--- src/rtl/dac_sched_pkg.sv ---
// Shared definitions for the DAC sample scheduler: FSM encoding, default
// widths and the transfer-window counter width.
package dac_sched_pkg;

  typedef enum logic [1:0] {
    S_IDLE  = 2'd0,
    S_GRANT = 2'd1,
    S_LOAD  = 2'd2,
    S_XFER  = 2'd3
  } state_t;

  localparam int DW_DEFAULT          = 10;
  localparam int XFER_CYCLES_DEFAULT = 800;
  localparam int OVR_W_DEFAULT       = 8;
  localparam int CNT_W               = 10;

endpackage

--- src/rtl/dac_sample_sched_rr_arb2.sv ---
// Combinational two-way round-robin picker; req[0] is requester A,
// req[1] is requester B. The scheduler registers the result.
module rr_arb2 (
  input  logic [1:0] req,
  input  logic       last_b,
  output logic       gnt_a,
  output logic       gnt_b
);

  // On contention the requester that was not served last time wins.
  assign gnt_a = req[0] & (~req[1] | last_b);
  assign gnt_b = req[1] & (~req[0] | ~last_b);

endmodule

--- src/rtl/dac_sample_sched.sv ---
// Shares one spi2dac/pwm load path between two sample requesters, granting
// round-robin on each sample tick and holding off loads for a transfer window.
module dac_sample_sched
  import dac_sched_pkg::*;
#(
  parameter int DW          = DW_DEFAULT,
  parameter int XFER_CYCLES = XFER_CYCLES_DEFAULT,
  parameter int OVR_W       = OVR_W_DEFAULT
) (
  input  logic             CLOCK_50,
  input  logic             RESET_N,
  input  logic             tick,
  input  logic             a_valid,
  input  logic [DW-1:0]    a_data,
  output logic             a_ready,
  input  logic             b_valid,
  input  logic [DW-1:0]    b_data,
  output logic             b_ready,
  output logic [DW-1:0]    dac_data,
  output logic             dac_load,
  output logic             busy,
  output logic             last_b,
  output logic [OVR_W-1:0] ovr_cnt,
  output logic             proto_err
);

  localparam logic [CNT_W-1:0] XFER_LOAD = CNT_W'(XFER_CYCLES - 1);

  state_t             r_state, w_state_nxt;
  logic               r_win_b, w_win_b_nxt;
  logic [CNT_W-1:0]   r_cnt, w_cnt_nxt;
  logic [DW-1:0]      r_dac_data, w_dac_data_nxt;
  logic               r_a_ready, w_a_ready_nxt;
  logic               r_b_ready, w_b_ready_nxt;
  logic               r_dac_load, w_dac_load_nxt;
  logic               r_busy, w_busy_nxt;
  logic               r_last_b, w_last_b_nxt;
  logic [OVR_W-1:0]   r_ovr_cnt, w_ovr_cnt_nxt;
  logic               r_proto_err, w_proto_err_nxt;

  logic               w_gnt_a, w_gnt_b;
  logic               w_win_valid;

  rr_arb2 u_arb (
    .req    ({b_valid, a_valid}),
    .last_b (r_last_b),
    .gnt_a  (w_gnt_a),
    .gnt_b  (w_gnt_b)
  );

  assign w_win_valid = r_win_b ? b_valid : a_valid;

  always_ff @(posedge CLOCK_50) begin
    if (!RESET_N) begin
      r_state     <= S_IDLE;
      r_win_b     <= 1'b0;
      r_cnt       <= '0;
      r_dac_data  <= '0;
      r_a_ready   <= 1'b0;
      r_b_ready   <= 1'b0;
      r_dac_load  <= 1'b0;
      r_busy      <= 1'b0;
      r_last_b    <= 1'b1;
      r_ovr_cnt   <= '0;
      r_proto_err <= 1'b0;
    end else begin
      r_state     <= w_state_nxt;
      r_win_b     <= w_win_b_nxt;
      r_cnt       <= w_cnt_nxt;
      r_dac_data  <= w_dac_data_nxt;
      r_a_ready   <= w_a_ready_nxt;
      r_b_ready   <= w_b_ready_nxt;
      r_dac_load  <= w_dac_load_nxt;
      r_busy      <= w_busy_nxt;
      r_last_b    <= w_last_b_nxt;
      r_ovr_cnt   <= w_ovr_cnt_nxt;
      r_proto_err <= w_proto_err_nxt;
    end
  end

  always_comb begin
    w_state_nxt     = r_state;
    w_win_b_nxt     = r_win_b;
    w_cnt_nxt       = r_cnt;
    w_dac_data_nxt  = r_dac_data;
    w_a_ready_nxt   = 1'b0;
    w_b_ready_nxt   = 1'b0;
    w_dac_load_nxt  = 1'b0;
    w_busy_nxt      = 1'b0;
    w_last_b_nxt    = r_last_b;
    w_ovr_cnt_nxt   = r_ovr_cnt;
    w_proto_err_nxt = r_proto_err;

    // Any tick outside IDLE is lost, including the final XFER cycle.
    if (tick && (r_state != S_IDLE) && (r_ovr_cnt != '1)) begin
      w_ovr_cnt_nxt = r_ovr_cnt + 1'b1;
    end

    case (r_state)
      S_IDLE: begin
        if (tick && (a_valid || b_valid)) begin
          w_state_nxt   = S_GRANT;
          w_win_b_nxt   = w_gnt_b;
          w_a_ready_nxt = w_gnt_a;
          w_b_ready_nxt = w_gnt_b;
        end
      end
      S_GRANT: begin
        if (w_win_valid) begin
          w_dac_data_nxt = r_win_b ? b_data : a_data;
          w_last_b_nxt   = r_win_b;
          w_dac_load_nxt = 1'b1;
          w_busy_nxt     = 1'b1;
          w_state_nxt    = S_LOAD;
        end else begin
          w_proto_err_nxt = 1'b1;
          w_state_nxt     = S_IDLE;
        end
      end
      S_LOAD: begin
        w_busy_nxt  = 1'b1;
        w_cnt_nxt   = XFER_LOAD;
        w_state_nxt = S_XFER;
      end
      S_XFER: begin
        // busy drops one cycle before leaving XFER so the window is exactly
        // XFER_CYCLES long counting the LOAD cycle.
        if (r_cnt == '0) begin
          w_state_nxt = S_IDLE;
        end else begin
          w_cnt_nxt  = r_cnt - 1'b1;
          w_busy_nxt = (r_cnt != CNT_W'(1));
        end
      end
      default: begin
        w_state_nxt = S_IDLE;
      end
    endcase
  end

  assign a_ready   = r_a_ready;
  assign b_ready   = r_b_ready;
  assign dac_data  = r_dac_data;
  assign dac_load  = r_dac_load;
  assign busy      = r_busy;
  assign last_b    = r_last_b;
  assign ovr_cnt   = r_ovr_cnt;
  assign proto_err = r_proto_err;

endmodule
--- config.mk ---
export PLATFORM = ihp-sg13g2
export DESIGN_NAME = dac_sample_sched
export DESIGN_NICKNAME = d
export VERILOG_FILES = /design/src/rtl/dac_sched_pkg.sv /design/src/rtl/dac_sample_sched_rr_arb2.sv /design/src/rtl/dac_sample_sched.sv
export SDC_FILE = /design/constraint.sdc
export NUM_CORES = 1
export LEC_CHECK = 0
export BUFFER_PORTS_ARGS = -buffer_cell sg13g2_buf_2
export CORE_MARGIN = 18
export CORE_UTILIZATION = 40
export DETAILED_ROUTE_END_ITERATION = 6
export PLACE_DENSITY = 0.65
export SETUP_SLACK_MARGIN = 0.5
export SYNTH_ARGS = -nofsm -noshare
export SYNTH_HDL_FRONTEND = slang
export SYNTH_SLANG_ARGS = --single-unit
export TNS_END_PERCENT = 1
--- constraint.sdc ---
create_clock -name CLOCK_50 -period 0.87 [get_ports CLOCK_50]
set_input_delay 0.0435 -clock CLOCK_50 [delete_from_list [all_inputs] [get_ports CLOCK_50]]
set_output_delay 0.0435 -clock CLOCK_50 [all_outputs]
set_load 0.1 [all_outputs]
--- ihp-sg13g2_excerpts/config.mk ---
# Excerpt of ihp-sg13g2/config.mk
# The design's config.mk overrides what is set with ?=.
export DONT_USE_CELLS += \
sg13g2_lgcp_1 \
sg13g2_sighold \
sg13g2_slgcp_1 \
sg13g2_dfrbp_2
export CORE_MARGIN ?= 17.5
export PLACE_DENSITY ?= 0.65
export MIN_ROUTING_LAYER    ?= Metal2
export MAX_ROUTING_LAYER    ?= Metal5
--- ihp-sg13g2_excerpts/tech.lef ---
# Excerpt of ihp-sg13g2/lef/sg13g2_tech.lef
LAYER Metal2
  TYPE ROUTING ;
  DIRECTION VERTICAL ;
  PITCH 0.48 ;
  WIDTH 0.20 ;
END Metal2
LAYER Metal3
  TYPE ROUTING ;
  DIRECTION HORIZONTAL ;
  PITCH 0.42 ;
  WIDTH 0.20 ;
END Metal3
LAYER Metal4
  TYPE ROUTING ;
  DIRECTION VERTICAL ;
  PITCH 0.48 ;
  WIDTH 0.20 ;
END Metal4
LAYER Metal5
  TYPE ROUTING ;
  DIRECTION HORIZONTAL ;
  PITCH 0.42 ;
  WIDTH 0.20 ;
END Metal5
# Excerpt of ihp-sg13g2/lef/sg13g2_stdcell.lef
SITE CoreSite
  CLASS CORE ;
  SIZE 0.48 BY 3.78 ;
END CoreSite
--- ihp-sg13g2_excerpts/setRC.tcl ---
# Excerpt of ihp-sg13g2/setRC.tcl
# kohm/um and pF/um, for estimates until the routed wires are extracted.
set_layer_rc -layer Metal2 -resistance 2.53519E-03 -capacitance 1.69121E-04
set_layer_rc -layer Metal3 -resistance 1.54329E-03 -capacitance 1.82832E-04
set_layer_rc -layer Metal4 -resistance 6.31424E-04 -capacitance 1.66454E-04
set_layer_rc -layer Metal5 -resistance 6.84051E-04 -capacitance 8.57431E-05
set_wire_rc -signal -resistance 2.07259E-03 -capacitance 1.73072E-04
set_wire_rc -clock -resistance 2.48603E-03 -capacitance 1.44812E-04
--- ihp-sg13g2_excerpts/cells.lib ---
/* An excerpt, not the whole library; the values are those that the flow read. It holds, for a
   selection of cell families, the type with the most instances after synthesis of the first run. It
   also covers part of the worst setup path after synthesis of the first run. Delay tables are given
   for some arcs of that path, cut to the rows and columns near its slews and loads. Everything else
   is left out. */
/* ihp-sg13g2/lib/sg13g2_stdcell_typ_1p20V_25C.lib */
library (sg13g2_stdcell_typ_1p20V_25C) {
  delay_model : table_lookup;
  capacitive_load_unit (1,pf);
  leakage_power_unit : "1pW";
  time_unit : "1ns";
  voltage_unit : "1V";
  nom_temperature : 25;
  nom_voltage : 1.2;
  operating_conditions (sg13g2_stdcell_typ_1p20V_25C) {
    process : 1;
    temperature : 25;
    voltage : 1.2;
  }
  lu_table_template (TIMING_DELAY_7x7ds1) {
    variable_1 : input_net_transition;
    variable_2 : total_output_net_capacitance;
  }
  cell (sg13g2_a21oi_1) {
    area : 9.072;
    cell_leakage_power : 114.477;
    pin (Y) {
      direction : "output";
      function : "!((A1*A2)+B1)";
    }
    pin (A1) {
      direction : "input";
      capacitance : 0.00301392;
    }
    pin (A2) {
      direction : "input";
      capacitance : 0.00304949;
    }
    pin (B1) {
      direction : "input";
      capacitance : 0.00287829;
    }
  }
  cell (sg13g2_and3_1) {
    area : 12.7008;
    pin (X) {
      direction : "output";
      function : "(A*B*C)";
      timing () {
        related_pin : "B";
        timing_sense : positive_unate;
        timing_type : combinational;
        cell_rise (TIMING_DELAY_7x7ds1) {
          index_1 ("0.0186, 0.0966, 0.174, 0.3294");
          index_2 ("0.001, 0.0234");
          values ( \
            "0.0991048, 0.174572", \
            "0.129781, 0.205969", \
            "0.152556, 0.230409", \
            "0.186527, 0.267492" \
          );
        }
      }
    }
    pin (A) {
      direction : "input";
      capacitance : 0.00253572;
    }
    pin (B) {
      direction : "input";
      capacitance : 0.00251441;
    }
    pin (C) {
      direction : "input";
      capacitance : 0.00252248;
    }
  }
  cell (sg13g2_dfrbpq_1) {
    area : 48.9888;
    cell_leakage_power : 510.516;
    pin (Q) {
      direction : "output";
      function : "IQ";
      timing () {
        related_pin : "CLK";
        timing_sense : non_unate;
        timing_type : rising_edge;
        cell_rise (TIMING_DELAY_7x7ds1) {
          index_1 ("0.0186, 0.0966, 0.174");
          index_2 ("0.108, 0.18, 0.3");
          values ( \
            "0.456284, 0.655461, 0.98727", \
            "0.494267, 0.693571, 1.02603", \
            "0.519756, 0.718981, 1.05283" \
          );
        }
      }
    }
    pin (CLK) {
      direction : "input";
      capacitance : 0.00276968;
    }
    pin (D) {
      direction : "input";
      capacitance : 0.00141962;
    }
    pin (RESET_B) {
      direction : "input";
      capacitance : 0.00508666;
    }
    ff (IQ,IQN) {
      clear : "RESET_B'";
      clocked_on : "CLK";
      next_state : "D";
    }
  }
  cell (sg13g2_nand3_1) {
    area : 9.072;
    pin (Y) {
      direction : "output";
      function : "!(A*B*C)";
      timing () {
        related_pin : "B";
        timing_sense : negative_unate;
        timing_type : combinational;
        cell_fall (TIMING_DELAY_7x7ds1) {
          index_1 ("0.3294, 0.6408, 1.263");
          index_2 ("0.001, 0.0234");
          values ( \
            "0.119542, 0.308527", \
            "0.151558, 0.395689", \
            "0.19783, 0.52577" \
          );
        }
      }
    }
    pin (A) {
      direction : "input";
      capacitance : 0.00287977;
    }
    pin (B) {
      direction : "input";
      capacitance : 0.00300949;
    }
    pin (C) {
      direction : "input";
      capacitance : 0.00297917;
    }
  }
  cell (sg13g2_nor2_1) {
    area : 7.2576;
    cell_leakage_power : 82.9235;
    pin (Y) {
      direction : "output";
      function : "!(A+B)";
      timing () {
        related_pin : "B";
        timing_sense : negative_unate;
        timing_type : combinational;
        cell_rise (TIMING_DELAY_7x7ds1) {
          index_1 ("0.0966, 0.174, 0.3294");
          index_2 ("0.001, 0.0234");
          values ( \
            "0.0583183, 0.203188", \
            "0.0706742, 0.236449", \
            "0.0875366, 0.294866" \
          );
        }
      }
    }
    pin (A) {
      direction : "input";
      capacitance : 0.00304068;
    }
    pin (B) {
      direction : "input";
      capacitance : 0.00291906;
    }
  }
  cell (sg13g2_o21ai_1) {
    area : 9.072;
    cell_leakage_power : 126.64;
    pin (Y) {
      direction : "output";
      function : "!((A1+A2)*B1)";
      timing () {
        related_pin : "A1";
        timing_sense : negative_unate;
        timing_type : combinational;
        cell_fall (TIMING_DELAY_7x7ds1) {
          index_1 ("0.0186, 0.0966");
          index_2 ("0.001, 0.0234");
          values ( \
            "0.0463427, 0.141384", \
            "0.0732122, 0.176555" \
          );
        }
      }
    }
    pin (A1) {
      direction : "input";
      capacitance : 0.00337155;
    }
    pin (A2) {
      direction : "input";
      capacitance : 0.0033406;
    }
    pin (B1) {
      direction : "input";
      capacitance : 0.00320963;
    }
  }
}
### Yosys cells after proc, flatten, opt, wreduce, memory -nomap -nowiden

Cells that the tools add are included.

| word-level totals | value |
|---|---|
| logic and storage cells | 55 |
| bits of input ports | 25 |
| output and inout bits | 24 |
| flip-flop bits (word level) | 37 |

| cells by class | value |
|---|---|
| equal/unequal tests | 8 |
| reduce and logical (&&, ||, !) cells | 15 |
| bitwise operators | 8 |
| multiplexer cells | 11 |
| add/sub/neg operators | 2 |

Operators with widths:

| operator | number |
|---|---|
| $mux 10 | 2 |
| $pmux 10 s2 | 1 |
| $reduce_and 2->1 | 6 |
| $logic_not 10->1 | 1 |
| $ne 10x1->1 const B | 1 |
| $sub 10x1->10 const B | 1 |
| $add 8x1->8 const B | 1 |
| $ne 8x8->1 const B | 1 |
| $pmux 2 s4 | 1 |
| $mux 2 | 3 |
| $ne 2x2->1 const B | 3 |
| $eq 2x2->1 const B | 2 |
| $not 1->1 | 4 |
| $reduce_bool 2->1 | 2 |
| $logic_and 1x1->1 | 3 |
| $mux 1 | 3 |
| $pmux 1 s3 | 1 |
| $reduce_and 3->1 | 1 |
| $and 1x1->1 | 2 |
| $eq 2x1->1 const B | 1 |
| $logic_not 2->1 | 1 |
| $or 1x1->1 | 2 |
| $logic_or 1x1->1 | 1 |

### Logic depth before layout (Yosys ltp)

Gate-level depths: netlist of the first run.

| depth | value |
|---|---|
| depth after elaboration | 4 |
| mapped depth | 6 |

### Cells and area by module

From an unflattened synthesis of the first run, not the netlist that was laid out.

| unflattened totals | value |
|---|---|
| cell total of the unflattened synthesis | 218 |
| area, all modules | 3565.3 um^2 |

By module, submodules not included:

| module | times used | seq. area each (um^2) | cells an instance | area each (um^2) |
|---|---|---|---|---|
| dac_sample_sched | 1 | 1812.6 | 214 | 3532.6 |
| rr_arb2 | 1 | 0.0 | 4 | 32.7 |

### Least setup slack after synthesis of the first run

Ideal clock, no wire load.

| path | value |
|---|---|
| path type | reg-to-reg |
| start | register r_ovr_cnt[1] (netlist: ovr_cnt[1]) |
| end | register r_ovr_cnt[4] (netlist: ovr_cnt[4]) |
| data arrival time | 1.054 ns |
| period minus slack after synthesis | 1.177 ns |
| cell stages (with the launch flop) | 5 |
| data required time | 0.747 ns |
| setup slack | -0.307 ns |
| setup time | 0.123 ns |
| path through | dfrbpq_1 -> nand3_1 -> nor2_1 -> and3_1 -> o21ai_1 |

| on the way | value |
|---|---|
| word-level cells in the longest chain between the ends | 2 |
| elaborated cells between the ends (all ways) | 3 |

RTL lines:

| what | line | source |
|---|---|---|
| from (decl) | dac_sample_sched.sv:38 | `logic [OVR_W-1:0] r_ovr_cnt, w_ovr_cnt_nxt;` |
| from (signal assigned) | dac_sample_sched.sv:76 | `r_ovr_cnt <= w_ovr_cnt_nxt;` |
| parallel branches: the longest is 2 deep, another holds $add 8x1->8 | -- |  |

Parallel ways; which one is timed is not known.
A chain may end at the register's enable or synchronous reset.

### Worst setup path in the final report of the first run

| path | value |
|---|---|
| start | register r_cnt[1] |
| end | register r_cnt[8] |

| on the way | value |
|---|---|
| word-level cells in the longest chain between the ends | 3 |
| elaborated cells between the ends (all ways) | 6 |

RTL lines:

| what | line | source |
|---|---|---|
| from (decl) | dac_sample_sched.sv:31 | `logic [CNT_W-1:0] r_cnt, w_cnt_nxt;` |
| from (signal assigned) | dac_sample_sched.sv:69 | `r_cnt <= w_cnt_nxt;` |
| $sub 10x1->10 or $logic_not 10->1 (tied branches) | dac_sample_sched.sv:131, dac_sample_sched.sv:128 |  |
| $mux 10 or $ne 2x2->1 (tied branches) | -- |  |
| $pmux 10 s2 or $reduce_and 2->1 (tied branches) | -- |  |

Several ways; a longest one is shown, not always the timed one. The select of a mux whose other input is x is not followed.

### Use of the excerpt's cells after synthesis of the first run

Instances and area:

| cell type | number | total area (um^2) |
|---|---|---|
| dfrbpq_1 | 37 | 1812.6 |
| a21oi_1 | 30 | 272.2 |
| nor2_1 | 25 | 181.4 |
| o21ai_1 | 17 | 154.2 |
| nand3_1 | 7 | 63.5 |
| and3_1 | 3 | 38.1 |
| other types (19) | 96 | 985.2 |
| total | 215 | 3507.2 |

### Cell delays on the worst setup path before layout of the first run

Ideal clock, no wire load.

| launch | value |
|---|---|
| path type | reg-to-reg |
| launch clock arrival | 0.0000 ns |

Arcs:

| cell type | pins | edges | input slew (ns) | load (pF) | cell delay (ns) | output arrival (ns) |
|---|---|---|---|---|---|---|
| dfrbpq_1 | CLK -> Q | rise -> rise | 0.0000 | 0.1155 | 0.4679 | 0.4679 |
| nand3_1 | B -> Y | rise -> fall | 0.4723 | 0.0059 | 0.1809 | 0.6488 |
| nor2_1 | B -> Y | fall -> rise | 0.1357 | 0.0167 | 0.1737 | 0.8225 |
| and3_1 | B -> X | rise -> rise | 0.1662 | 0.0065 | 0.1692 | 0.9918 |
| o21ai_1 | A1 -> Y | rise -> fall | 0.0578 | 0.0014 | 0.0618 | 1.0535 |

| at the end point | value |
|---|---|
| data arrival time | 1.0535 ns |
| data required time | 0.7470 ns |
| setup slack | -0.3066 ns |

==> metrics.txt, run 1 <==
# TYPE chip_impl_metric gauge
chip_impl_info{name="run_status",value="finished with violations"} 1
chip_impl_metric{name="total_power",unit="mW"} 4.30
chip_impl_metric{name="ys_warn_count",unit=""} 1
chip_impl_info{name="root_buffer",value="buf_4"} 1
chip_impl_metric{name="fin_setup_tns",unit="ns"} -1.40
chip_impl_metric{name="grt_remaining_overflow",unit=""} 0
chip_impl_metric{name="flow.area_growth_from_synthesis",unit="%"} 64.0
chip_impl_metric{name="cp_max_fanout",unit=""} 4
chip_impl_metric{name="dpl_cell_area",unit="sq um"} 4500
chip_impl_info{name="path_cells",value="nor4_2 -> buf_1 -> buf_1 -> nand3_1 -> a221oi_1 -> nor2_1"} 1
chip_impl_metric{name="post-route-period-util",unit="%"} 116
chip_impl_metric{name="netlist-cell-type-count",unit=""} 25
chip_impl_metric{name="syn_area",unit="sq um"} 3510
chip_impl_metric{name="power.share.combinational",unit="%"} 22.1
chip_impl_metric{name="num_io_pins",unit=""} 49
chip_impl_metric{name="p_leak",unit="nW"} 231
chip_impl_metric{name="final_layout_size_suffix_gt1_share",unit="%"} 38.7
chip_impl_metric{name="final_critical_path_setup_slack",unit="ns"} -0.136
chip_impl_metric{name="post_drt_via_cell_ratio",unit=""} 5.48
chip_impl_metric{name="synth.yosys.seq_area_share",unit="%"} 51.7
chip_impl_info{name="setup_repair_after_global_routing_missed_its_margin",value="yes"} 1
chip_impl_metric{name="timing.critical_path.slowest_cell_delay",unit="ns"} 0.21
chip_impl_metric{name="insertion_delay",unit="ns"} 0.23
chip_impl_metric{name="maxClockFrequency",unit="GHz"} 0.994
chip_impl_metric{name="final-instance-count-excl-fill",unit=""} 351
chip_impl_metric{name="switching_fraction_of_total_power",unit="%"} 22.7
chip_impl_metric{name="grtUsageTotal",unit="%"} 6.84
chip_impl_metric{name="pre_cts_slack",unit="ns"} -0.118
chip_impl_metric{name="switching_power",unit="uW"} 975
chip_impl_metric{name="tritoncts_num_sinks",unit=""} 37
chip_impl_metric{name="vdd_drop_max",unit="uV"} 6930
chip_impl_metric{name="pin_count_of_the_biggest_net_entering_global_routing",unit=""} 9
chip_impl_metric{name="power_density",unit="nW/um^2"} 748
chip_impl_metric{name="clock_path_buffers",unit=""} 2
chip_impl_metric{name="holdBufCountCts",unit=""} 0
chip_impl_metric{name="wl_metal2",unit="mm"} 4.92
chip_impl_metric{name="via_count_of_the_first_global_routing_pass",unit=""} 1961
chip_impl_metric{name="drc",unit=""} 0
chip_impl_metric{name="cts_made_buffers",unit=""} 9
chip_impl_metric{name="metal3RoutedLength",unit="mm"} 3.30
chip_impl_metric{name="die-area",unit="sq um"} 16800
chip_impl_metric{name="routed_wire_length_on_metal4",unit="um"} 202
chip_impl_metric{name="placedCellCount",unit=""} 329
chip_impl_metric{name="clk_pin_slew",unit="ns"} 0.04
chip_impl_metric{name="final_cell_area",unit="sq um"} 5750
chip_impl_metric{name="post-synth-top-area-fraction",unit="%"} 51.7
chip_impl_metric{name="internal-power",unit="mW"} 3.33
chip_impl_metric{name="clock_skew",unit="ns"} 0.00796
chip_impl_info{name="violations",value="setup timing"} 1
chip_impl_metric{name="count_of_port_buffers_added_during_placement",unit=""} 48
chip_impl_metric{name="cts_htree_levels",unit=""} 3
chip_impl_metric{name="synth_cells",unit=""} 215
chip_impl_metric{name="final_hold_viol_count",unit=""} 0
chip_impl_metric{name="core_region_area",unit="sq um"} 8450
chip_impl_info{name="netlist.top_cell.by_area",value="dfrbpq_1"} 1
chip_impl_info{name="timing_worst_setup_path_type",value="register to register"} 1
chip_impl_metric{name="power.share.clock",unit="%"} 19.9
chip_impl_info{name="synth.area.top_cells",value="dfrbpq_1, a21oi_1, mux2_1, nor2_1, nor3_1"} 1
chip_impl_metric{name="drv_fanout",unit=""} 0
chip_impl_info{name="critPathTopFamily",value="simple AND/OR/NAND/NOR gates"} 1
chip_impl_info{name="timing.critical_path.to_type",value="register"} 1
chip_impl_metric{name="max_cap_violations",unit=""} 0
chip_impl_metric{name="synth-seq-cells",unit=""} 37
chip_impl_info{name="hold_path_class",value="input pin to register"} 1
chip_impl_metric{name="p_seq_share",unit="%"} 58.0
chip_impl_metric{name="die_height",unit="um"} 130
chip_impl_info{name="worst_setup_path_start_kind",value="register"} 1
chip_impl_metric{name="detail-route-antenna-nets",unit=""} 0
chip_impl_metric{name="routed_wl",unit="mm"} 8.42
chip_impl_metric{name="floorplan.tapcells",unit=""} 0
chip_impl_info{name="cpMostUsedCell",value="buf_1"} 1
chip_impl_metric{name="critPathBufInv",unit=""} 2
chip_impl_metric{name="detailedPlacementHpwl",unit="mm"} 5.64
chip_impl_metric{name="gp_routability_congestion",unit=""} 0.518
chip_impl_metric{name="first_pass_grt_wire_length",unit="mm"} 12.8
chip_impl_metric{name="floorplan.rows",unit=""} 24
chip_impl_metric{name="final.min_clock_period",unit="ns"} 1.01
chip_impl_metric{name="n_antenna_cell",unit=""} 0
chip_impl_metric{name="wl_per_cell",unit="um"} 24.0
chip_impl_metric{name="initial_standard_cell_utilization_of_the_core",unit="%"} 41.5
chip_impl_metric{name="antenna_violations_before_repair",unit=""} 0
chip_impl_metric{name="max-slew-margin-rel",unit="%"} 90.6
chip_impl_metric{name="timing_worst_slew_pin_value",unit="ns"} 0.236
chip_impl_metric{name="first_pass_iters",unit=""} 4
chip_impl_metric{name="worstPathRequired",unit="ns"} 0.98
chip_impl_metric{name="chipWidth",unit="um"} 130
chip_impl_metric{name="setup-violations-final",unit=""} 16
chip_impl_metric{name="drtIter0Drc",unit=""} 72
chip_impl_metric{name="finish.net_count",unit=""} 371
chip_impl_metric{name="routed-via-count",unit=""} 1924
chip_impl_info{name="tritoncts",value="done"} 1
chip_impl_metric{name="syn_avg_cell_area",unit="sq um"} 16.3
chip_impl_info{name="cp_slowest_cell",value="nor4_2"} 1
chip_impl_metric{name="cp_data_arrival_time",unit="ns"} 1.12
chip_impl_metric{name="report.final.slew_viol_count",unit=""} 0
layer usage:
metal	up-vias	share of wire, %	GRT usage, %
Metal1	1012	-	-
Metal2	873	58	18.8
Metal3	39	39	9.77
Metal4	0	2.4	0
Metal5	-	0	0
layout by cell type (no fill, tap or decap), drive strengths merged, types with 7 or more instances in the layout:
cell type,Yosys,layout
nand2,11,11
nor3,20,20
inv,10,13
nand3,7,7
and2,8,8
buf,11,108
mux2,12,12
tiehi,1,37
dfrbpq,37,37
o21ai,17,17
a21oi,30,30
nor2,25,25
area by class of cell:
cell class,count,area (sq um)
Clock buffer,13,160
Clock inverter,3,16.3
Fill cell,378,2690
Inverter,10,67.1
Multi-Input combinational cell,156,1670
Sequential cell,37,1870
Tie cell,37,269
Timing Repair Buffer,95,1700
worst register-to-register path, delay by kind of cell, from the launching register on:
family          cells  stage delay, ns
buf+inv             2            0.21
compound gates      1            0.14
simple gates        3            0.35
flops               1            0.19
cells in the mapped netlist:
cell type / count
and2_1: 8
nand2b_1: 4
a21oi_1: 30
nand2_1: 11
nor4_1: 3
and3_1: 3
buf_8: 1
nor3_1: 20
buf_1: 8
nor4_2: 2
mux2_1: 12
and4_1: 1
dfrbpq_1: 37
buf_2: 2
nor2b_1: 4
or2_1: 1
a221oi_1: 2
nor2_1: 25
nand4_1: 4
nand3b_1: 1
inv_1: 10
nand3_1: 7
tiehi: 1
or4_1: 1
o21ai_1: 17
power by group through the flow:
stage	Combinational [mW]	Sequential (mW)	Clock (mW)
after floorplan	0.275	2.65	0
after global placement	0.665	2.48	0
after detailed placement	0.670	2.48	0
after CTS	0.878	2.49	0.880
after global routing	1.01	2.50	0.972
final	0.949	2.50	0.858
per-stage QoR:
stage,hold slack [ns],utilization [%]
after CTS,0.0197,65.6
after detailed placement,0.266,53.3
final,0.0455,68.1
after global placement,0.264,53.3
after global routing,0.0190,68.1
after floorplan,0.151,-
path summary, 6_finish.rpt:
path / startpoint / slack [ns] / cells past startpoint / to
worst max-delay path: r_cnt[1] / -0.14 / 6 / r_cnt[8]
worst min-delay path: RESET_N / 0.05 / 3 / r_cnt[7]
worst max register to register: r_cnt[1] / -0.14 / 6 / r_cnt[8]
worst min register to register: ovr_cnt[5] / 0.32 / 2 / ovr_cnt[5]
sequential cells by signal, summed over array words and instances, names as in the netlist:
signal     cells
ovr_cnt        8
dac_data      10
last_b         1
b_ready        1
a_ready        1
r_cnt         10
r_win_b        1
busy           1
r_state        2
proto_err      1
dac_load       1
what timing repair did:
| item | in CTS | in global routing |
|---|---|---|
| setup buffers | 4 | 2 |
| gates resized for setup | 102 | 29 |
| pin swaps | 22 | 34 |
| setup endpoints to repair | 61 | 61 |
logic make-up after synthesis:
kind of cell	count (synthesis)	share of synthesized area [%]
and+or+nand+nor	95	24.5
other	1	0.207
AOI/OAI and AO/OA	49	13.0
muxes	12	6.21
buffers and inverters	21	4.40
DFF	37	51.7
(Power assumes the default switching activity.)
==> run 2, diff against run 1 <==
PLACE_DENSITY = not set   (was 0.65)
clock period = 1 ns   (was 0.87 ns; I/O delays follow)
==> metrics.txt, run 2 (synthesized netlist as in run 1, its figures left out) <==
# TYPE chip_impl_metric gauge
chip_impl_info{name="run_status",value="finished, final reports clean"} 1
chip_impl_metric{name="final.min_clock_period",unit="ns"} 0.980
chip_impl_metric{name="grt_remaining_overflow",unit=""} 0
chip_impl_metric{name="timing_worst_slew_pin_value",unit="ns"} 0.233
chip_impl_metric{name="clock_skew",unit="ns"} 0.0105
chip_impl_metric{name="cts_made_buffers",unit=""} 9
chip_impl_metric{name="vdd_drop_max",unit="uV"} 8610
chip_impl_metric{name="drc",unit=""} 0
chip_impl_metric{name="total_power",unit="mW"} 3.73
chip_impl_metric{name="detailedPlacementHpwl",unit="mm"} 5.30
chip_impl_metric{name="routed-via-count",unit=""} 1818
chip_impl_metric{name="timing.critical_path.slowest_cell_delay",unit="ns"} 0.24
chip_impl_metric{name="final_hold_viol_count",unit=""} 0
chip_impl_metric{name="placedCellCount",unit=""} 319
chip_impl_metric{name="drv_fanout",unit=""} 0
chip_impl_info{name="root_buffer",value="buf_4"} 1
chip_impl_metric{name="pin_count_of_the_biggest_net_entering_global_routing",unit=""} 9
chip_impl_metric{name="die_height",unit="um"} 130
chip_impl_metric{name="worstPathRequired",unit="ns"} 1.09
chip_impl_metric{name="count_of_port_buffers_added_during_placement",unit=""} 48
chip_impl_metric{name="cts_htree_levels",unit=""} 3
chip_impl_info{name="setup_repair_after_global_routing_missed_its_margin",value="yes"} 1
chip_impl_metric{name="floorplan.rows",unit=""} 24
chip_impl_metric{name="antenna_violations_before_repair",unit=""} 0
chip_impl_info{name="timing_worst_setup_path_type",value="register to register"} 1
chip_impl_metric{name="via_count_of_the_first_global_routing_pass",unit=""} 1848
chip_impl_metric{name="flow.area_growth_from_synthesis",unit="%"} 63.7
chip_impl_metric{name="first_pass_iters",unit=""} 4
chip_impl_info{name="worst_setup_path_start_kind",value="register"} 1
chip_impl_metric{name="cp_max_fanout",unit=""} 4
chip_impl_metric{name="final-instance-count-excl-fill",unit=""} 337
chip_impl_metric{name="holdBufCountCts",unit=""} 0
chip_impl_metric{name="first_pass_grt_wire_length",unit="mm"} 10.9
chip_impl_metric{name="post_drt_via_cell_ratio",unit=""} 5.39
chip_impl_metric{name="gp_routability_congestion",unit=""} 0.512
chip_impl_metric{name="report.final.slew_viol_count",unit=""} 0
chip_impl_metric{name="post-route-period-util",unit="%"} 98.0
chip_impl_metric{name="wl_metal2",unit="mm"} 4.56
chip_impl_metric{name="chipWidth",unit="um"} 130
chip_impl_metric{name="clock_path_buffers",unit=""} 2
chip_impl_metric{name="die-area",unit="sq um"} 16800
chip_impl_info{name="hold_path_class",value="input pin to register"} 1
chip_impl_info{name="final_common_cell",value="tiehi"} 1
chip_impl_metric{name="tritoncts_num_sinks",unit=""} 37
chip_impl_metric{name="cp_data_arrival_time",unit="ns"} 1.07
chip_impl_metric{name="drtIter0Drc",unit=""} 60
chip_impl_metric{name="metal3RoutedLength",unit="mm"} 3.25
chip_impl_metric{name="setup-violations-final",unit=""} 0
chip_impl_metric{name="insertion_delay",unit="ns"} 0.23
chip_impl_metric{name="max-slew-margin-rel",unit="%"} 90.7
chip_impl_info{name="path_cells",value="nor4_2 -> buf_2 -> and2_2 -> nor3_1 -> o21ai_1"} 1
chip_impl_metric{name="wl_per_cell",unit="um"} 23.7
chip_impl_metric{name="routed_wire_length_on_metal4",unit="um"} 195
chip_impl_metric{name="p_leak",unit="nW"} 231
chip_impl_metric{name="initial_standard_cell_utilization_of_the_core",unit="%"} 41.5
chip_impl_metric{name="detail-route-antenna-nets",unit=""} 0
chip_impl_info{name="cp_slowest_cell",value="nor4_2"} 1
chip_impl_metric{name="maxClockFrequency",unit="GHz"} 1.02
chip_impl_metric{name="clk_pin_slew",unit="ns"} 0.04
chip_impl_info{name="timing.critical_path.to_type",value="register"} 1
chip_impl_metric{name="max_cap_violations",unit=""} 0
chip_impl_metric{name="n_antenna_cell",unit=""} 0
chip_impl_metric{name="power_density",unit="nW/um^2"} 649
chip_impl_metric{name="routed_wl",unit="mm"} 8.00
chip_impl_metric{name="floorplan.tapcells",unit=""} 0
chip_impl_info{name="most-common-layout-cells",value="tiehi, buf_2, dfrbpq_2"} 1
chip_impl_metric{name="num_io_pins",unit=""} 49
chip_impl_metric{name="finish.net_count",unit=""} 357
chip_impl_metric{name="core_region_area",unit="sq um"} 8450
chip_impl_metric{name="grtUsageTotal",unit="%"} 5.75
chip_impl_metric{name="final_layout_size_suffix_gt1_share",unit="%"} 45.7
chip_impl_info{name="tritoncts",value="done"} 1
-- run 2: cell types whose count changed in the layout (fill, tap and decap cells not counted), sizes merged --
cell  change
buf      -14
-- run 2: cell type report --
type                    instances  area, sq um
fillers                       381         2710
multi-input cells             156         1780
repair buffers                 81         1590
inverters                      10         67.1
clock buffers                  13          160
tie cells                      37          269
flip-flops and latches         37         1870
clock inverters                 3         16.3
-- run 2: repair_timing --
item                                   CTS  global route
resized for setup                        4           155
setup endpoints to repair               61            61
setup buffers                            1             1
endpoints found under the hold margin    0             0
pin swaps                                3            55
-- run 2: worst paths after layout --
kind | from | endpoint | slack [ns] | depth (start not counted)
worst max-delay path | r_cnt[5] | r_cnt[5] | 0.02 | 5
worst min-delay path | RESET_N | r_cnt[4] | 0.02 | 3
worst max register to register | r_cnt[5] | r_cnt[5] | 0.02 | 5
worst min register to register | proto_err | proto_err | 0.32 | 2
-- run 2: where the power goes --
part | internal [mW] | switching [mW]
combinational | 0.381 | 0.418
sequential | 2.11 | 0.0585
clock | 0.384 | 0.373
total | 2.88 | 0.849
-- run 2: stage by stage --
stage               setup TNS (ns)  area (sq um)  util (%)  worst slack, ns  hold slack (ns)
finish                           0          5740      68.0           0.0199           0.0228
global route               -0.0373          5740      68.0          -0.0136           0.0106
global placement                 0          4370      51.7           0.0135            0.252
CTS                              0          4560      54.0           0.0459          0.00857
floorplan                        0          3800         -           0.0388            0.158
detailed placement               0          4370      51.7           0.0213            0.253
-- run 2: metal layers --
metal,track usage [%],vias to the layer above,part of all wire [%]
Metal1,-,988,-
Metal2,13.8,800,57
Metal3,9.68,30,41
Metal4,0,0,2.4
Metal5,0,-,0
-- run 2: critical path: cells and delay by family (launching register included) --
family / cells / cell delay [ns]
buf+inv: 1 / 0.16
flops: 1 / 0.19
simple gates: 3 / 0.41
compound gates: 1 / 0.09
==> run 3, diff against run 2 <==
BUFFER_PORTS_ARGS = -buffer_cell sg13g2_buf_4   (was -buffer_cell sg13g2_buf_2)
==> metrics.txt, run 3 (synthesized netlist as in run 1, its figures left out) <==
# TYPE chip_impl_metric gauge
chip_impl_metric{name="cp_max_fanout",unit=""} 3
chip_impl_metric{name="post-route-period-util",unit="%"} 96.8
chip_impl_metric{name="routed_wl",unit="mm"} 7.31
chip_impl_metric{name="gp_routability_congestion",unit=""} 0.516
chip_impl_metric{name="final_layout_size_suffix_gt1_share",unit="%"} 31.4
chip_impl_metric{name="setup-violations-final",unit=""} 0
chip_impl_metric{name="report.final.slew_viol_count",unit=""} 0
chip_impl_metric{name="cts_made_buffers",unit=""} 9
chip_impl_metric{name="clock_path_buffers",unit=""} 2
chip_impl_metric{name="timing_worst_slew_pin_value",unit="ns"} 0.260
chip_impl_metric{name="max_cap_violations",unit=""} 0
chip_impl_metric{name="worstPathRequired",unit="ns"} 1.10
chip_impl_metric{name="finish.net_count",unit=""} 358
chip_impl_metric{name="final.min_clock_period",unit="ns"} 0.968
chip_impl_info{name="run_status",value="finished, final reports clean"} 1
chip_impl_metric{name="final_util",unit="%"} 67.2
chip_impl_metric{name="worst_hold_slack",unit="ns"} 0.00546
chip_impl_info{name="worst_setup_path_start_kind",value="register"} 1
chip_impl_metric{name="final_hold_viol_count",unit=""} 0
chip_impl_metric{name="initial_standard_cell_utilization_of_the_core",unit="%"} 41.5
chip_impl_metric{name="detail-route-antenna-nets",unit=""} 0
chip_impl_metric{name="die_height",unit="um"} 130
chip_impl_metric{name="drc",unit=""} 0
chip_impl_metric{name="clock_skew",unit="ns"} 0.0118
chip_impl_metric{name="layout.filler_cells",unit=""} 412
chip_impl_metric{name="chipWidth",unit="um"} 130
chip_impl_metric{name="die-area",unit="sq um"} 16800
chip_impl_info{name="final_common_cell",value="tiehi"} 1
chip_impl_metric{name="first_pass_grt_wire_length",unit="mm"} 11.1
chip_impl_info{name="setup_repair_after_global_routing_missed_its_margin",value="yes"} 1
chip_impl_metric{name="first_pass_iters",unit=""} 4
chip_impl_metric{name="drv_fanout",unit=""} 0
chip_impl_info{name="most-common-layout-cells",value="tiehi, buf_4, a21oi_1"} 1
chip_impl_metric{name="grtUsageTotal",unit="%"} 5.86
chip_impl_metric{name="power_density",unit="nW/um^2"} 645
chip_impl_metric{name="num_io_pins",unit=""} 49
chip_impl_info{name="timing_worst_setup_path_type",value="register to register"} 1
chip_impl_metric{name="pin_count_of_the_biggest_net_entering_global_routing",unit=""} 9
chip_impl_metric{name="cts_htree_levels",unit=""} 3
chip_impl_info{name="timing.critical_path.to_type",value="register"} 1
chip_impl_metric{name="vdd_drop_max",unit="uV"} 5460
chip_impl_metric{name="final-instance-count-excl-fill",unit=""} 338
chip_impl_info{name="cp_slowest_cell",value="dfrbpq_1"} 1
chip_impl_metric{name="maxClockFrequency",unit="GHz"} 1.03
chip_impl_metric{name="post_drt_via_cell_ratio",unit=""} 5.31
chip_impl_info{name="critPathTopFamily",value="simple AND/OR/NAND/NOR gates"} 1
chip_impl_metric{name="flow.area_growth_from_synthesis",unit="%"} 61.8
chip_impl_info{name="root_buffer",value="buf_4"} 1
chip_impl_metric{name="timing.critical_path.slowest_cell_delay",unit="ns"} 0.19
chip_impl_metric{name="max-slew-margin-rel",unit="%"} 89.6
chip_impl_metric{name="core_region_area",unit="sq um"} 8450
chip_impl_info{name="tritoncts",value="done"} 1
chip_impl_metric{name="p_leak",unit="nW"} 230
chip_impl_metric{name="tritoncts_num_sinks",unit=""} 37
chip_impl_metric{name="clk_pin_slew",unit="ns"} 0.05
chip_impl_metric{name="grt_remaining_overflow",unit=""} 0
chip_impl_metric{name="floorplan.tapcells",unit=""} 0
chip_impl_metric{name="detailedPlacementHpwl",unit="mm"} 5.58
chip_impl_metric{name="floorplan.rows",unit=""} 24
chip_impl_metric{name="count_of_port_buffers_added_during_placement",unit=""} 48
chip_impl_metric{name="drtIter0Drc",unit=""} 62
chip_impl_metric{name="critPathBufInv",unit=""} 1
chip_impl_metric{name="placedCellCount",unit=""} 319
chip_impl_metric{name="wl_per_cell",unit="um"} 21.6
chip_impl_metric{name="via_count_of_the_first_global_routing_pass",unit=""} 1833
chip_impl_metric{name="routed-via-count",unit=""} 1795
chip_impl_metric{name="antenna_violations_before_repair",unit=""} 0
chip_impl_info{name="path_cells",value="nor4_2 -> buf_1 -> nand3_1 -> o21ai_1 -> nand2b_1"} 1
chip_impl_info{name="hold_path_class",value="input pin to register"} 1
chip_impl_metric{name="n_antenna_cell",unit=""} 0
chip_impl_metric{name="insertion_delay",unit="ns"} 0.23
chip_impl_metric{name="cp_data_arrival_time",unit="ns"} 1.07
[run 3: changes by cell type in the layout (fill, tap and decap cells not counted), sizes merged]
cell	previous run	this run
buf	94	95
[run 3: layer usage]
metal | wire (um) | vias to the layer above | GRT usage, %
Metal3 | 3140 | 22 | 9.41
Metal2 | 4050 | 782 | 14.7
Metal5 | 0 | - | 0
Metal4 | 120 | 0 | 0
Metal1 | - | 991 | -
[run 3: final timing paths]
path	to	cells after the start	from	slack [ns]
max	r_state[1]	5	r_cnt[2]	0.03
min	r_cnt[6]	3	RESET_N	0.005
max reg2reg	r_state[1]	5	r_cnt[2]	0.03
min reg2reg	proto_err	2	proto_err	0.32
[run 3: report_power, final]
part	switching [mW]	total, mW	internal, mW
combinational	0.383	0.752	0.369
sequential	0.0566	2.17	2.11
clock	0.355	0.739	0.383
total	0.795	3.66	2.86
[run 3: final cells by class]
cell class	instances	area, sq um	area share (%)
sequential	37	1860	32.8
clock buffer	13	160	2.81
clock inverter	3	16.3	0.288
tie	37	269	4.73
timing repair buffer	82	1730	30.5
inverter	10	54.4	0.959
multi-input combinational	156	1590	28.0
[run 3: worst register-to-register path, stage by stage (launching register included)]
cell and delay, ns:
dfrbpq_1 0.19, nor4_2 0.17, buf_1 0.11, nand3_1 0.13, o21ai_1 0.15, nand2b_1 0.09
[run 3: per-stage QoR]
| stage | TNS [ns] | setup slack (ns) | cell area [sq um] | power (mW) |
|---|---|---|---|---|
| 5_1_grt | -0.103 | -0.0273 | 5670 | 3.81 |
| 3_5_place_dp | -0.0160 | -0.00889 | 4620 | 2.75 |
| 3_3_place_gp | 0 | 0.0147 | 4620 | 2.74 |
| 4_1_cts | 0 | 0.0331 | 4820 | 3.51 |
| 2_1_floorplan | 0 | 0.0388 | 3800 | 2.54 |
| 6_report | 0 | 0.0316 | 5670 | 3.66 |
[run 3: timing repair]
item | in CTS | in global routing
pin swaps | 3 | 10
endpoints found under the setup margin | 61 | 61
gates cloned | 0 | 0
setup buffers | 2 | 1
gates resized for setup | 4 | 79
endpoints found under the hold margin | 1 | 2
